## src/rtl/wb_arb_pkg.sv

```systemverilog
// Shared types for the register-bank write-back arbiter: default widths,
// requester ids, the hold-entry layout and a saturating counter helper.
package wb_arb_pkg;

  localparam int WIDTH_DEF  = 32;
  localparam int ADDR_W_DEF = 4;

  typedef enum logic {
    REQ_ALU = 1'b0,
    REQ_MEM = 1'b1
  } req_id_e;

  typedef struct packed {
    logic [ADDR_W_DEF-1:0] addr;
    logic [WIDTH_DEF-1:0]  data;
  } hold_ent_t;

  function automatic logic [15:0] sat_inc16(input logic [15:0] v);
    return (v == 16'hFFFF) ? v : v + 16'd1;
  endfunction

endpackage

```

## src/rtl/wb_hold_buf.sv

```systemverilog
// One-entry valid/ready hold buffer; accepts on the same edge it is popped.
// Latency 1 cycle in -> out; ready is low while reset is asserted.
module wb_hold_buf
  import wb_arb_pkg::*;
#(
  parameter type ent_t = hold_ent_t
) (
  input  logic clk_i,
  input  logic rst_i,
  input  logic in_vld_i,
  input  ent_t in_dat_i,
  output logic in_rdy_o,
  input  logic pop_i,
  output logic out_vld_o,
  output ent_t out_dat_o
);

  logic vld_q, vld_d;
  ent_t dat_q, dat_d;

  always_comb begin
    in_rdy_o = !rst_i && (!vld_q || pop_i);
    vld_d    = vld_q;
    dat_d    = dat_q;
    if (pop_i) begin
      vld_d = 1'b0;
    end
    if (in_vld_i && in_rdy_o) begin
      vld_d = 1'b1;
      dat_d = in_dat_i;
    end
  end

  always_ff @(posedge clk_i) begin
    if (rst_i) begin
      vld_q <= 1'b0;
      dat_q <= '0;
    end else begin
      vld_q <= vld_d;
      dat_q <= dat_d;
    end
  end

  assign out_vld_o = vld_q;
  assign out_dat_o = dat_q;

endmodule

```

## src/rtl/reg_wb_arbiter.sv

```systemverilog
// Round-robin write-back arbiter between ALU and MEM into a register bank.
// Transfer at edge k -> WE3 in cycle k+2; optional busy scoreboard under WB_SCOREBOARD_EN.
module reg_wb_arbiter
  import wb_arb_pkg::*;
#(
  parameter int WIDTH  = WIDTH_DEF,
  parameter int ADDR_W = ADDR_W_DEF
) (
  input  logic                   CLK,
  input  logic                   RST,
  input  logic [1:0]             REQ_VALID,
  output logic [1:0]             REQ_READY,
  input  logic [2*ADDR_W-1:0]    REQ_ADDR,
  input  logic [2*WIDTH-1:0]     REQ_DATA,
  input  logic                   RSV_VALID,
  input  logic [ADDR_W-1:0]      RSV_ADDR,
  output logic                   WE3,
  output logic [ADDR_W-1:0]      RA3,
  output logic [WIDTH-1:0]       WD3,
  output logic                   GNT_ID,
  output logic [2**ADDR_W-1:0]   BUSY,
  output logic                   RSV_ERR,
  output logic [15:0]            STALL_CNT
);

  localparam int NREG = 2**ADDR_W;

  typedef struct packed {
    logic [ADDR_W-1:0] addr;
    logic [WIDTH-1:0]  data;
  } ent_t;

  ent_t       buf_in  [2];
  ent_t       buf_out [2];
  logic [1:0] buf_vld;
  logic [1:0] pop;

  for (genvar i = 0; i < 2; i++) begin : g_buf
    assign buf_in[i] = '{addr: REQ_ADDR[i*ADDR_W +: ADDR_W], data: REQ_DATA[i*WIDTH +: WIDTH]};

    wb_hold_buf #(.ent_t(ent_t)) u_hold (
      .clk_i     (CLK),
      .rst_i     (RST),
      .in_vld_i  (REQ_VALID[i]),
      .in_dat_i  (buf_in[i]),
      .in_rdy_o  (REQ_READY[i]),
      .pop_i     (pop[i]),
      .out_vld_o (buf_vld[i]),
      .out_dat_o (buf_out[i])
    );
  end

  logic              gnt_vld;
  req_id_e           gnt_id;
  req_id_e           rr_q, rr_d;
  logic [15:0]       stall_q, stall_d;
  logic              we_q, we_d;
  logic [ADDR_W-1:0] ra_q, ra_d;
  logic [WIDTH-1:0]  wd_q, wd_d;
  req_id_e           gid_q, gid_d;

  always_comb begin
    gnt_vld = 1'b0;
    gnt_id  = REQ_ALU;
    pop     = '0;
    case (buf_vld)
      2'b01: begin
        gnt_vld = 1'b1;
        gnt_id  = REQ_ALU;
      end
      2'b10: begin
        gnt_vld = 1'b1;
        gnt_id  = REQ_MEM;
      end
      2'b11: begin
        gnt_vld = 1'b1;
        gnt_id  = rr_q;
      end
      default: ;
    endcase
    if (RST) begin
      gnt_vld = 1'b0;
    end
    if (gnt_vld) begin
      pop[gnt_id] = 1'b1;
    end
  end

  // The loser of a contended cycle gets priority next time both are full.
  always_comb begin
    rr_d    = gnt_vld ? req_id_e'(~gnt_id) : rr_q;
    stall_d = (&buf_vld && !RST) ? sat_inc16(stall_q) : stall_q;
    we_d    = gnt_vld;
    ra_d    = ra_q;
    wd_d    = wd_q;
    gid_d   = gid_q;
    if (gnt_vld) begin
      ra_d  = buf_out[gnt_id].addr;
      wd_d  = buf_out[gnt_id].data;
      gid_d = gnt_id;
    end
  end

  always_ff @(posedge CLK) begin
    if (RST) begin
      rr_q    <= REQ_ALU;
      stall_q <= '0;
      we_q    <= 1'b0;
      ra_q    <= '0;
      wd_q    <= '0;
      gid_q   <= REQ_ALU;
    end else begin
      rr_q    <= rr_d;
      stall_q <= stall_d;
      we_q    <= we_d;
      ra_q    <= ra_d;
      wd_q    <= wd_d;
      gid_q   <= gid_d;
    end
  end

  assign WE3       = we_q;
  assign RA3       = ra_q;
  assign WD3       = wd_q;
  assign GNT_ID    = gid_q;
  assign STALL_CNT = stall_q;

`ifdef WB_SCOREBOARD_EN
  logic [NREG-1:0] busy_q, busy_d;
  logic            rsv_err_q, rsv_err_d;

  // Clear from the completing write is applied first so a same-cycle reserve wins.
  always_comb begin
    busy_d    = busy_q;
    rsv_err_d = RSV_VALID && busy_q[RSV_ADDR];
    if (we_q) begin
      busy_d[ra_q] = 1'b0;
    end
    if (RSV_VALID) begin
      busy_d[RSV_ADDR] = 1'b1;
    end
  end

  always_ff @(posedge CLK) begin
    if (RST) begin
      busy_q    <= '0;
      rsv_err_q <= 1'b0;
    end else begin
      busy_q    <= busy_d;
      rsv_err_q <= rsv_err_d;
    end
  end

  assign BUSY    = busy_q;
  assign RSV_ERR = rsv_err_q;
`else
  logic unused_rsv;
  assign unused_rsv = ^{RSV_VALID, RSV_ADDR};
  assign BUSY       = '0;
  assign RSV_ERR    = 1'b0;
`endif

endmodule

```

## config.mk

```make
export PLATFORM = asap7
export DESIGN_NAME = reg_wb_arbiter
export DESIGN_NICKNAME = d
export VERILOG_FILES = /design/src/rtl/wb_arb_pkg.sv /design/src/rtl/wb_hold_buf.sv /design/src/rtl/reg_wb_arbiter.sv
export SDC_FILE = /design/constraint.sdc
export NUM_CORES = 1
export LEC_CHECK = 0
export BUFFER_PORTS_ARGS = -buffer_cell BUFx4_ASAP7_75t_R
export CELL_PAD_IN_SITES_DETAIL_PLACEMENT = 1
export CELL_PAD_IN_SITES_GLOBAL_PLACEMENT = 1
export CORE_UTILIZATION = 35
export CORNER = WC
export DETAILED_ROUTE_END_ITERATION = 6
export GPL_TIMING_DRIVEN = 0
export PLACE_DENSITY_LB_ADDON = 0.1
export SYNTH_ARGS = -nofsm -noshare
export SYNTH_HDL_FRONTEND = slang
export SYNTH_SLANG_ARGS = --single-unit
export TNS_END_PERCENT = 10
```

## constraint.sdc

```tcl
# times in ps, capacitances in fF
create_clock -name CLK -period 1034 [get_ports CLK]
set_clock_uncertainty 10 [all_clocks]
set_input_delay 206.8 -clock CLK [delete_from_list [all_inputs] [get_ports CLK]]
set_output_delay 206.8 -clock CLK [all_outputs]
set_load 5 [all_outputs]
```

==> results of run 1 <==
[report_power, final]
part           switching (mW)  leakage, nW  internal, mW
clock                  0.0523          136        0.0974
combinational          0.0271          918        0.0290
sequential            0.00686          365         0.129
total                  0.0862         1420         0.256
[final cells by class]
type | count | share of cell area, %
plain buffers | 60 | 4.35
clock buffers | 24 | 5.51
clock inverters | 8 | 1.01
inverters | 60 | 2.52
multi-input cells | 315 | 33.9
flip-flops and latches | 129 | 36.1
well taps | 110 | 3.08
tie cells | 17 | 0.714
repair buffers | 131 | 12.8
[metrics by stage]
stage,power (mW),util (%)
after floorplan,0.180,-
after global placement,0.197,43.5
after detailed placement,0.197,43.5
after CTS,0.345,46.6
final,0.343,46.6
after global routing,0.352,46.6
[state kept, by name, indices dropped and copies added, names as in the netlist]
register and flops:
GNT_ID 1, WE3 1, RA3 4, rr_q 1
g_buf.u_hold.out_vld_o 2, WD3 32, g_buf.u_hold.out_dat_o 72, STALL_CNT 16
[worst register-to-register path, stage delays in order, from the launching register on]
cell,delay [ps]
DFFHQNx1_ASAP7_75t_R,98
INVx1_ASAP7_75t_R,43
AND3x1_ASAP7_75t_R,59
OR3x1_ASAP7_75t_R,32
BUFx2_ASAP7_75t_R,53
BUFx2_ASAP7_75t_R,89
OAI21x1_ASAP7_75t_R,33
OA21x2_ASAP7_75t_R,33
[per-layer routing]
layer,part of all wire (%),routed length [um],track usage (%)
M7,0,0,0
M6,0,0,0
M5,4.4,84,2.88
M4,6.3,120,2.83
M3,48,915,16.0
M2,41,793,17.2
[kinds of logic (layout without fill, tap and decap cells)]
| logic type | Yosys count | in the layout | synth area share, % |
|---|---|---|---|
| XOR/XNOR | 4 | 4 | 0.801 |
| buffers and inverters | 120 | 283 | 8.94 |
| flip-flops | 129 | 129 | 47.0 |
| AND/OR/NAND/NOR | 77 | 77 | 9.05 |
| other | 1 | 17 | 0.0546 |
| AO/OA/AOI/OAI | 234 | 234 | 34.2 |
[cells in the final DEF, fill, tap and decap left out, types with 2 or more instances in the layout]
cell,instances
OR3x1_ASAP7_75t_R,7
BUFx10_ASAP7_75t_R,16
OAI22x1_ASAP7_75t_R,14
NAND2x1_ASAP7_75t_R,8
NAND2x2_ASAP7_75t_R,2
AND3x1_ASAP7_75t_R,8
AO21x1_ASAP7_75t_R,2
BUFx2_ASAP7_75t_R,58
AND4x2_ASAP7_75t_R,2
NOR3x1_ASAP7_75t_R,2
XNOR2x2_ASAP7_75t_R,4
TIELOx1_ASAP7_75t_R,17
BUFx4_ASAP7_75t_R,132
OR4x2_ASAP7_75t_R,3
NOR2x1_ASAP7_75t_R,29
OAI21x1_ASAP7_75t_R,77
OA21x2_ASAP7_75t_R,99
INVx6_ASAP7_75t_R,3
BUFx24_ASAP7_75t_R,5
OR2x2_ASAP7_75t_R,3
BUFx6f_ASAP7_75t_R,2
DFFHQNx1_ASAP7_75t_R,129
OR4x1_ASAP7_75t_R,6
INVx5_ASAP7_75t_R,3
OA22x2_ASAP7_75t_R,36
AND2x2_ASAP7_75t_R,6
AOI21x1_ASAP7_75t_R,3
INVx1_ASAP7_75t_R,60
[worst paths after layout]
path | from | end | slack, ps | cells after the start
worst max register to register | g_buf[0].u_hold.out_vld_o | g_buf[1].u_hold.out_dat_o[8] | 571 | 7
worst min-delay path | g_buf[0].u_hold.out_dat_o[29] | WD3[29] | 68 | 1
worst min register to register | g_buf[0].u_hold.out_dat_o[29] | WD3[29] | 68 | 1
worst max-delay path | RST | REQ_READY[1] | 255 | 7
==> run summary, run 1 <==
### Floorplan
* 293 um^2 — Die Footprint
* 154 — Top Ports
* 35.8% — initial standard-cell utilization of the core
* 17.1 um — horizontal extent of the die
* 17.1 um — height of the chip
* 224 um^2 — area of the core
* 55 — num rows

### Clock tree
* 127 ps — latest clock arrival within the worst-skew pair
* built — CTS tree
* 0 — cts-stage hold buffer count
* 4 — H-tree depth
* 129 — number of sinks on the clock net
* 0 — post-CTS setup buffer count
* 2 — number of buffers between clock root and the deepest sink
* 24 ps — clock edge transition at the registers on the reported setup and hold paths
* 0 — number of instances resized during post-cts repair
* 17 — Inserted Clock Buffers
* BUFx4_ASAP7_75t_R — Clock Root Buffer

### Timing
* 75.4% — final cycle utilization of the critical path
* 779 ps — minimum period implied by the final worst setup slack
* 0 ps — setup_tns
* 68.1 ps — Hold Slack
* 255 ps — worst path setup slack after routing
* 114 ps — worst-margin pin slew
* 1.28 GHz — highest clock rate
* false — RSZ-0062 raised after global routing
* 0 — final setup violation count
* 0 — final hold violation count
* 0 — Max Transition Viols Final
* 64.4% — worst slew slack as a fraction of its limit

### Synthesis
* 47.0% — Yosys top cell area share
* DFFHQNx1_ASAP7_75t_R — top-count cell post-synth
* DFFHQNx1_ASAP7_75t_R (129), OA21x2_ASAP7_75t_R (99), OAI21x1_ASAP7_75t_R (77), INVx1_ASAP7_75t_R (60), BUFx2_ASAP7_75t_R (57) — most frequent cells after synthesis
* 47.0% — sequential-to-total area share from yosys stat
* DFFHQNx1_ASAP7_75t_R — most area-hungry cell type in the Yosys netlist
* DFFHQNx1_ASAP7_75t_R — commonest register cell after synthesis
* DFFHQNx1_ASAP7_75t_R (47%), OA21x2_ASAP7_75t_R (13%), OAI21x1_ASAP7_75t_R (11%) — cells taking the most area after synthesis
* 129 — flops & latches, synth
* 0% — fraction of registers with async set/reset
* 0.142 um^2 — Avg Synthesized Cell Area
* 80.1 um^2 — post-synthesis instance area
* 1 — synth warn
* 565 — instance count of the mapped netlist
* 28 — Yosys cell types

### Global routing
* 2940 um — first-pass GRT wire length
* 5,693 — via count of the first global-routing pass
* 17 — maximum number of pins on one net before global-route repair
* 7.95% — all-layer global routing usage
* 0 — GR Overflow Total

### Critical path
* 81 ps — slowest stage delay, CP
* 562 ps — data arrival time at the worst-slack endpoint
* buffers and inverters — kind of cell with the highest combined delay on the critical path
* 817 ps — critical path required time
* 10 — critical path fanouts, max
* BUFx2_ASAP7_75t_R — Crit path top cell by count
* BUFx2_ASAP7_75t_R — slowest cell on the critical path
* input port to output port — category of the most critical setup path
* BUFx4 -> BUFx2 -> BUFx2 -> BUFx2 -> NOR2x1 -> BUFx2 -> BUFx4 — cell-by-cell listing of the critical path
* output port — endpoint class of the critical path
* 6 — Crit path buffers/inverters
* input port — critical path launch point type

### Cells and area
* 854 — number of standard cells in the final layout excluding fillers
* 104 um^2 — finished layout cell area
* 1,382 — count of fill cells added during filler insertion
* 30.1% — Synth-to-Final Area Change
* 0 — antenna fix cells
* 50.9% — share of cells above drive strength 1
* 37.6 um^2 — area used by sequential logic in the layout
* 35.3 um^2 — area of the multi-input gates
* 812 — final net count

### Route
* 2.24 um — detailed-route wire length per cell
* 3 — iteration count of the initial detailed-routing pass
* 5,539 — total via count in the routed design
* 0 — DRT antenna net count
* 6.49 — Via density
* 1910 um — drt total wl
* 0 — total DRC errors in the routed layout
* 54 — DRC marker count from the first detailed-route iteration

### Min path
* flop to flop — HP Class

### Run
* 0 — Max Cap Violations

### Power
* 1420 nW — leakage power summed over all cells
* 1030 uV — worst ir drop on vdd
* 3290 nW/um^2 — pwr dens

### Placement
* 822 — number of placed cells counting well taps
* 97.4 um^2 — Post-Place Cell Area
* 1470 um — detailed placement HPWL
* 0.556 — GP Congestion
* 250 ps — setup slack at placement
* 131 — port buffer count

### Outcome
* complete, no violations — run status

Power figures use the tool's default switching activity.
==> inputs of run 2 (changes only) <==
Settings changed: ABC_AREA set to 1.
Clock period 1034 ps to 630 ps, I/O delays scaled along.
==> run 2 against run 1 <==
Setup slack worse by 230 ps. Final area grew 7.8%. Largest power group unchanged. Core utilization is 1.4 points lower. Routed wire length up 7.7%. Via count is 12% higher. Die area grew 9.4%. Cell count up 15%. Clock power is 53% higher. Non-clock buffer count increased by 3. Sequential power rose by 55%. Critical path type is now flop to output port.
==> run summary, run 2 <==
### Outcome
* complete, no violations — run status

### Synthesis
* DFFHQNx1_ASAP7_75t_R — commonest register cell after synthesis
* 0.129 um^2 — Avg Synthesized Cell Area, -8.9%
* 129 — flops & latches, synth, unchanged
* DFFHQNx1_ASAP7_75t_R (42%), NOR2x1_ASAP7_75t_R (10%), AOI21x1_ASAP7_75t_R (8.2%) — cells taking the most area after synthesis
* 687 — instance count of the mapped netlist, +22%
* 42.4% — sequential-to-total area share from yosys stat, -4.6 points
* 42.4% — Yosys top cell area share, -4.6 points
* 0% — fraction of registers with async set/reset, unchanged
* 1 — synth warn, unchanged
* DFFHQNx1_ASAP7_75t_R — top-count cell post-synth
* 31 — Yosys cell types, +11%
* 88.7 um^2 — post-synthesis instance area, +11%
* DFFHQNx1_ASAP7_75t_R (129), NOR2x1_ASAP7_75t_R (103), INVx1_ASAP7_75t_R (85), AOI21x1_ASAP7_75t_R (62), BUFx2_ASAP7_75t_R (43) — most frequent cells after synthesis
* DFFHQNx1_ASAP7_75t_R — most area-hungry cell type in the Yosys netlist

### Timing
* 109 ps — worst-margin pin slew, -5.07 ps
* 35.7 ps — Hold Slack, -32.3 ps
* 0 — final hold violation count, unchanged
* 1.65 GHz — highest clock rate
* 96.4% — final cycle utilization of the critical path
* 66.0% — worst slew slack as a fraction of its limit, +1.6 points
* 607 ps — minimum period implied by the final worst setup slack
* 0 ps — setup_tns, unchanged
* false — RSZ-0062 raised after global routing
* 0 — Max Transition Viols Final, unchanged
* 0 — final setup violation count, unchanged

### Run
* 0 — Max Cap Violations, unchanged

### Clock tree
* 23 ps — clock edge transition at the registers on the reported setup and hold paths, about the same
* 129 — number of sinks on the clock net, unchanged
* 4 — H-tree depth, unchanged
* built — CTS tree
* 17 — Inserted Clock Buffers, unchanged
* 2 — number of buffers between clock root and the deepest sink, unchanged
* BUFx4_ASAP7_75t_R — Clock Root Buffer
* 123 ps — latest clock arrival within the worst-skew pair, -4 ps

### Cells and area
* 26.6% — Synth-to-Final Area Change
* 1,588 — count of fill cells added during filler insertion, +15%
* 41.4 um^2 — area of the multi-input gates, +17%
* 0 — antenna fix cells, unchanged
* 935 — final net count, +15%
* 34.1% — share of cells above drive strength 1, -17 points
* 72 — max reg flops, unchanged
* 45.2% — post-layout utilization of the core, -1.4 points
* BUFx4_ASAP7_75t_R (131), DFFHQNx1_ASAP7_75t_R (129), NOR2x1_ASAP7_75t_R (103), INVx1_ASAP7_75t_R (85), AOI21x1_ASAP7_75t_R (62) — commonest cells after routing, fill and taps aside
* BUFx4_ASAP7_75t_R — most common cell after layout, fill and taps aside
* 37.6 um^2 — area used by sequential logic in the layout, unchanged

### Placement
* 129 — port buffer count, -1.5%
* 0.547 — GP Congestion, -1.5%
* 1670 um — detailed placement HPWL, +13%

### Critical path
* 471 ps — data arrival time at the worst-slack endpoint, -91 ps
* flop — critical path launch point type
* 494 ps — critical path required time, -323 ps
* buffers and inverters — kind of cell with the highest combined delay on the critical path
* BUFx2_ASAP7_75t_R — Crit path top cell by count
* 101 ps — slowest stage delay, CP, +20 ps
* DFFHQNx1_ASAP7_75t_R — slowest cell on the critical path
* 4 — Crit path buffers/inverters, -2
* 10 — critical path fanouts, max, unchanged
* output port — endpoint class of the critical path
* flop to output port — category of the most critical setup path
* NOR2x1 -> AO21x1 -> INVx2 -> BUFx2 -> BUFx2 -> BUFx4 — cell-by-cell listing of the critical path

### Route
* 2060 um — drt total wl, +7.7%
* 6,191 — total via count in the routed design, +12%
* 0 — DRT antenna net count, unchanged
* 0 — total DRC errors in the routed layout, unchanged
* 877 um — post-route M2 wirelength, +11%
* 6.30 — Via density, -2.9%
* 2.10 um — detailed-route wire length per cell, -6.5%
* 62 — DRC marker count from the first detailed-route iteration, +15%
* 4 — iteration count of the initial detailed-routing pass, +1
* 969 um — total length of routed M3 wires, +5.9%
* 135 um — M4 WL post-DR, +13%

### Floorplan
* 17.9 um — height of the chip, +4.6%
* 35.7% — initial standard-cell utilization of the core, -0.12 points
* 58 — num rows, +5.5%
* 154 — Top Ports, unchanged
* 249 um^2 — area of the core, +11%
* 321 um^2 — Die Footprint, +9.4%
* 17.9 um — horizontal extent of the die, +4.6%

### Power
* 4540 nW/um^2 — pwr dens, +38%
* 1540 nW — leakage power summed over all cells, +8.4%
* 1740 uV — worst ir drop on vdd, +69%

### Min path
* input port to flop — HP Class

### Global routing
* 6,266 — via count of the first global-routing pass, +10%
* 7.98% — all-layer global routing usage, +0.024 points
* 3230 um — first-pass GRT wire length, +9.6%
* 0 — GR Overflow Total, unchanged
* 17 — maximum number of pins on one net before global-route repair, unchanged

run 2: cell types whose count changed after synthesis, moves of 23 or more:
cell,change
NOR2x1_ASAP7_75t_R,+74
AOI21x1_ASAP7_75t_R,+59
OA21x2_ASAP7_75t_R,-59
OAI21x1_ASAP7_75t_R,-35
AND3x1_ASAP7_75t_R,+34
OA22x2_ASAP7_75t_R,-31
INVx1_ASAP7_75t_R,+25
AO21x1_ASAP7_75t_R,+23
run 2: cell type report:
type,count,share of cell area [%]
inverters,91,3.65
plain buffers,62,4.93
flip-flops and latches,129,33.5
clock inverters,9,0.857
clock buffers,23,4.60
tie cells,17,0.662
multi-input cells,404,36.9
repair buffers,132,11.9
well taps,116,3.01
run 2: repair_timing:
action                     4_1_cts  5_1_grt
setup buffers                    1        2
resized for setup                0        0
hold buffers                     0        0
setup endpoints to repair        1        1
run 2: logic make-up after synthesis:
logic type,synth area share [%]
flip-flops,42.4
other,0.0493
AND/OR/NAND/NOR,21.2
AO/OA/AOI/OAI,25.5
buffers and inverters,10.9
run 2: metrics by stage:
stage,worst slack [ps],std cells,power (mW),instance area [um^2]
after global routing,1.19,983,0.523,112
after global placement,126,948,0.286,106
after floorplan,176,703,0.264,89.4
final,22.6,983,0.509,112
after detailed placement,127,948,0.287,106
after CTS,18.2,981,0.513,112
run 2: per-layer routing:
| layer | vias to the layer above | global-route usage [%] | share of wire, % |
|---|---|---|---|
| M7 | - | 0 | 0 |
| M6 | 0 | 0 | 0 |
| M5 | 0 | 2.53 | 3.8 |
| M4 | 93 | 2.61 | 6.6 |
| M3 | 264 | 15.6 | 47 |
| M2 | 3309 | 18.3 | 43 |
| M1 | 2525 | - | - |
run 2: path summary, 6_finish.rpt:
check        slack, ps                       endpoint  cells past startpoint                    startpoint
max reg2reg        170  g_buf[1].u_hold.out_dat_o[24]                      8     g_buf[1].u_hold.out_vld_o
min                 36   g_buf[1].u_hold.out_dat_o[1]                      3                  REQ_DATA[33]
min reg2reg         64                         WD3[1]                      1  g_buf[0].u_hold.out_dat_o[1]
max                 23                   REQ_READY[0]                      6     g_buf[1].u_hold.out_vld_o
run 2: where the power goes:
part	internal (mW)	switching [mW]
logic	0.0312	0.0367
registers	0.204	0.00683
clock network	0.144	0.0854
run 2: worst min-delay path, stage by stage:
cell and delay (ps):
BUFx4_ASAP7_75t_R 34, OAI21x1_ASAP7_75t_R 18, AOI21x1_ASAP7_75t_R 12
==> inputs of run 3 (changes only) <==
--- a/config.mk
+++ b/config.mk
@@ -11,2 +11,3 @@
 export CELL_PAD_IN_SITES_GLOBAL_PLACEMENT = 1
+export CORE_MARGIN = 0.75
 export CORE_UTILIZATION = 35
==> constraint.sdc (replaced) <==
# times in ps, capacitances in fF
create_clock -name CLK -period 630 [get_ports CLK]
set_clock_uncertainty 10 [all_clocks]
set_input_delay 189 -clock CLK [delete_from_list [all_inputs] [get_ports CLK]]
set_output_delay 189 -clock CLK [all_outputs]
set_load 5 [all_outputs]
==> run 3 against run 2 <==
Via count is 0.32% lower. Sequential power is essentially flat. Setup slack gained 0.55 ps. Sequential share of layout area is 0.11 points lower. Register-to-register slack better by 16 ps. Routed wire length decreased by 0.97%. First-iteration DRC count rose by 58%. Non-clock buffer count grew 3. Worst hold slack better by 30 ps. Flip-flop and latch count did not move. Cell count rose by 0.31%. Critical path depth stayed put.
==> run summary, run 3 (synthesis gave the netlist of run 2 again) <==
### Clock tree
* 124 ps — latest clock arrival within the worst-skew pair, about the same
* BUFx4_ASAP7_75t_R — Clock Root Buffer
* 0 — cts-stage hold buffer count, unchanged
* built — CTS tree
* 4 — H-tree depth, unchanged
* 129 — number of sinks on the clock net, unchanged
* 2 — number of buffers between clock root and the deepest sink, unchanged
* 17 — Inserted Clock Buffers, unchanged
* 23 ps — clock edge transition at the registers on the reported setup and hold paths, about the same

### Power
* 4570 nW/um^2 — pwr dens, +0.84%
* 1710 uV — worst ir drop on vdd, -2.1%
* 13.5% — part of the total power dissipated in combinational logic, about the same
* 40.9% — sequential power share, -0.5 points
* 1540 nW — leakage power summed over all cells, +0.40%
* 131 uW — switching power of the nets, +1.3%
* 383 uW — internal cell power, +1.1%
* 25.3% — switching share of power, about the same
* 45.6% — clock power share, +0.6 points

### Cells and area
* 34.4% — share of cells above drive strength 1, +0.23 points
* 27.0% — Synth-to-Final Area Change
* 113 um^2 — finished layout cell area, +0.33%
* 1,611 — count of fill cells added during filler insertion, +1.4%
* 0 — antenna fix cells, unchanged
* 938 — final net count, +0.32%
* BUFx4_ASAP7_75t_R — most common cell after layout, fill and taps aside
* 72 — max reg flops, unchanged
* BUFx4_ASAP7_75t_R (131), DFFHQNx1_ASAP7_75t_R (129), NOR2x1_ASAP7_75t_R (103), INVx1_ASAP7_75t_R (85), AOI21x1_ASAP7_75t_R (62) — commonest cells after routing, fill and taps aside

### Route
* 118 um — M4 WL post-DR, -13%
* 2040 um — drt total wl, -0.97%
* 6,171 — total via count in the routed design, -0.32%
* 0 — total DRC errors in the routed layout, unchanged
* 951 um — total length of routed M3 wires, -1.9%
* 0 — DRT antenna net count, unchanged
* 2 — iteration count of the initial detailed-routing pass, -2
* M5 — DR top layer
* 98 — DRC marker count from the first detailed-route iteration, +58%
* 6.26 — Via density, -0.63%
* 2.07 um — detailed-route wire length per cell, -1.3%
* 890 um — post-route M2 wirelength, +1.5%

### Floorplan
* 154 — Top Ports, unchanged
* 17.4 um — horizontal extent of the die, -2.8%
* 35.7% — initial standard-cell utilization of the core, unchanged
* 58 — num rows, unchanged
* 303 um^2 — Die Footprint, -5.5%
* 249 um^2 — area of the core, unchanged
* 17.4 um — height of the chip, -2.8%

### Placement
* 0.717 ps — setup slack at placement, -126 ps
* 106 um^2 — Post-Place Cell Area, unchanged
* 129 — port buffer count, unchanged
* 1620 um — detailed placement HPWL, -2.6%
* 0.563 — GP Congestion, +2.9%

### Run
* 0 — Max Cap Violations, unchanged

### Critical path
* 4 — critical path fanouts, max, -6
* flop to output port — category of the most critical setup path
* NOR2x1 -> BUFx2 -> AO21x1 -> INVx1 -> BUFx2 -> BUFx4 — cell-by-cell listing of the critical path
* 431 ps — critical path required time, -63 ps
* output port — endpoint class of the critical path
* 85 ps — slowest stage delay, CP, -16 ps
* BUFx2_ASAP7_75t_R — Crit path top cell by count
* DFFHQNx1_ASAP7_75t_R — slowest cell on the critical path
* flop — critical path launch point type
* 408 ps — data arrival time at the worst-slack endpoint, -64 ps

### Timing
* 0 — final hold violation count, unchanged
* 65.7% — worst slew slack as a fraction of its limit, -0.29 points
* 0 ps — setup_tns, unchanged
* 0 — Max Transition Viols Final, unchanged
* 110 ps — worst-margin pin slew, +0.923 ps
* 607 ps — minimum period implied by the final worst setup slack, -0.555 ps
* 96.3% — final cycle utilization of the critical path, about the same
* 65.7 ps — Hold Slack, +30.0 ps
* 0 — final setup violation count, unchanged
* 1.65 GHz — highest clock rate, about the same
* false — RSZ-0062 raised after global routing
* 23.1 ps — worst path setup slack after routing, +0.555 ps

### Global routing
* 0 — GR Overflow Total, unchanged
* 20 — maximum number of pins on one net before global-route repair, +3
* 8.33% — all-layer global routing usage, +0.35 points
* 6,219 — via count of the first global-routing pass, -0.75%
* 3170 um — first-pass GRT wire length, -1.9%

### Outcome
* complete, no violations — run status

### Min path
* flop to flop — HP Class

-- run 3: metal layers --
layer,track usage [%],vias to the layer above
M6,0,0
M1,-,2531
M3,16.1,251
M4,2.52,96
M2,19.5,3293
M5,2.62,0
M7,0,-
-- run 3: path summary, 6_finish.rpt --
kind | start | to | slack, ps | depth (start not counted)
min reg2reg | g_buf[0].u_hold.out_dat_o[1] | WD3[1] | 66 | 1
max reg2reg | g_buf[0].u_hold.out_vld_o | WD3[8] | 186 | 10
max | g_buf[0].u_hold.out_vld_o | REQ_READY[1] | 23 | 6
min | g_buf[0].u_hold.out_dat_o[1] | WD3[1] | 66 | 1
-- run 3: power groups by stage --
stage / Combinational, mW / Sequential (mW) / Clock [mW]
floorplan: 0.0480 / 0.216 / 0
global placement: 0.0687 / 0.217 / 0
detailed placement: 0.0692 / 0.217 / 0
CTS: 0.0698 / 0.211 / 0.237
global route: 0.0730 / 0.211 / 0.243
finish: 0.0694 / 0.211 / 0.235
-- run 3: what timing repair did --
| action | in CTS | in global routing |
|---|---|---|
| setup buffers | 3 | 4 |
| pin swaps | 0 | 0 |
| gates resized for setup | 1 | 0 |
| endpoints found under the hold margin | 0 | 0 |
| setup endpoints to repair | 1 | 1 |
-- run 3: critical path, delay by kind of cell, from the launching register on --
kind | cells | cell delay, ps
AOI/OAI and AO/OA | 1 | 41
and+or+nand+nor | 1 | 28
DFF | 1 | 85
buffers and inverters | 4 | 132
-- run 3: through the flow --
step	utilization [%]	cells	power (mW)
detailed placement	42.6	948	0.286
global placement	42.6	948	0.286
CTS	45.2	982	0.518
finish	45.3	986	0.515
floorplan	-	703	0.264
global route	45.3	986	0.528
-- run 3: cell type report --
cell class	instances	area (um^2)	area share, %
multi-input cells	404	41.4	36.8
flip-flops and latches	129	37.6	33.4
repair buffers	136	13.7	12.1
plain buffers	61	5.47	4.85
clock buffers	23	5.31	4.71
inverters	91	4.11	3.65
well taps	116	3.38	3.00
clock inverters	9	0.948	0.841
tie cells	17	0.744	0.660
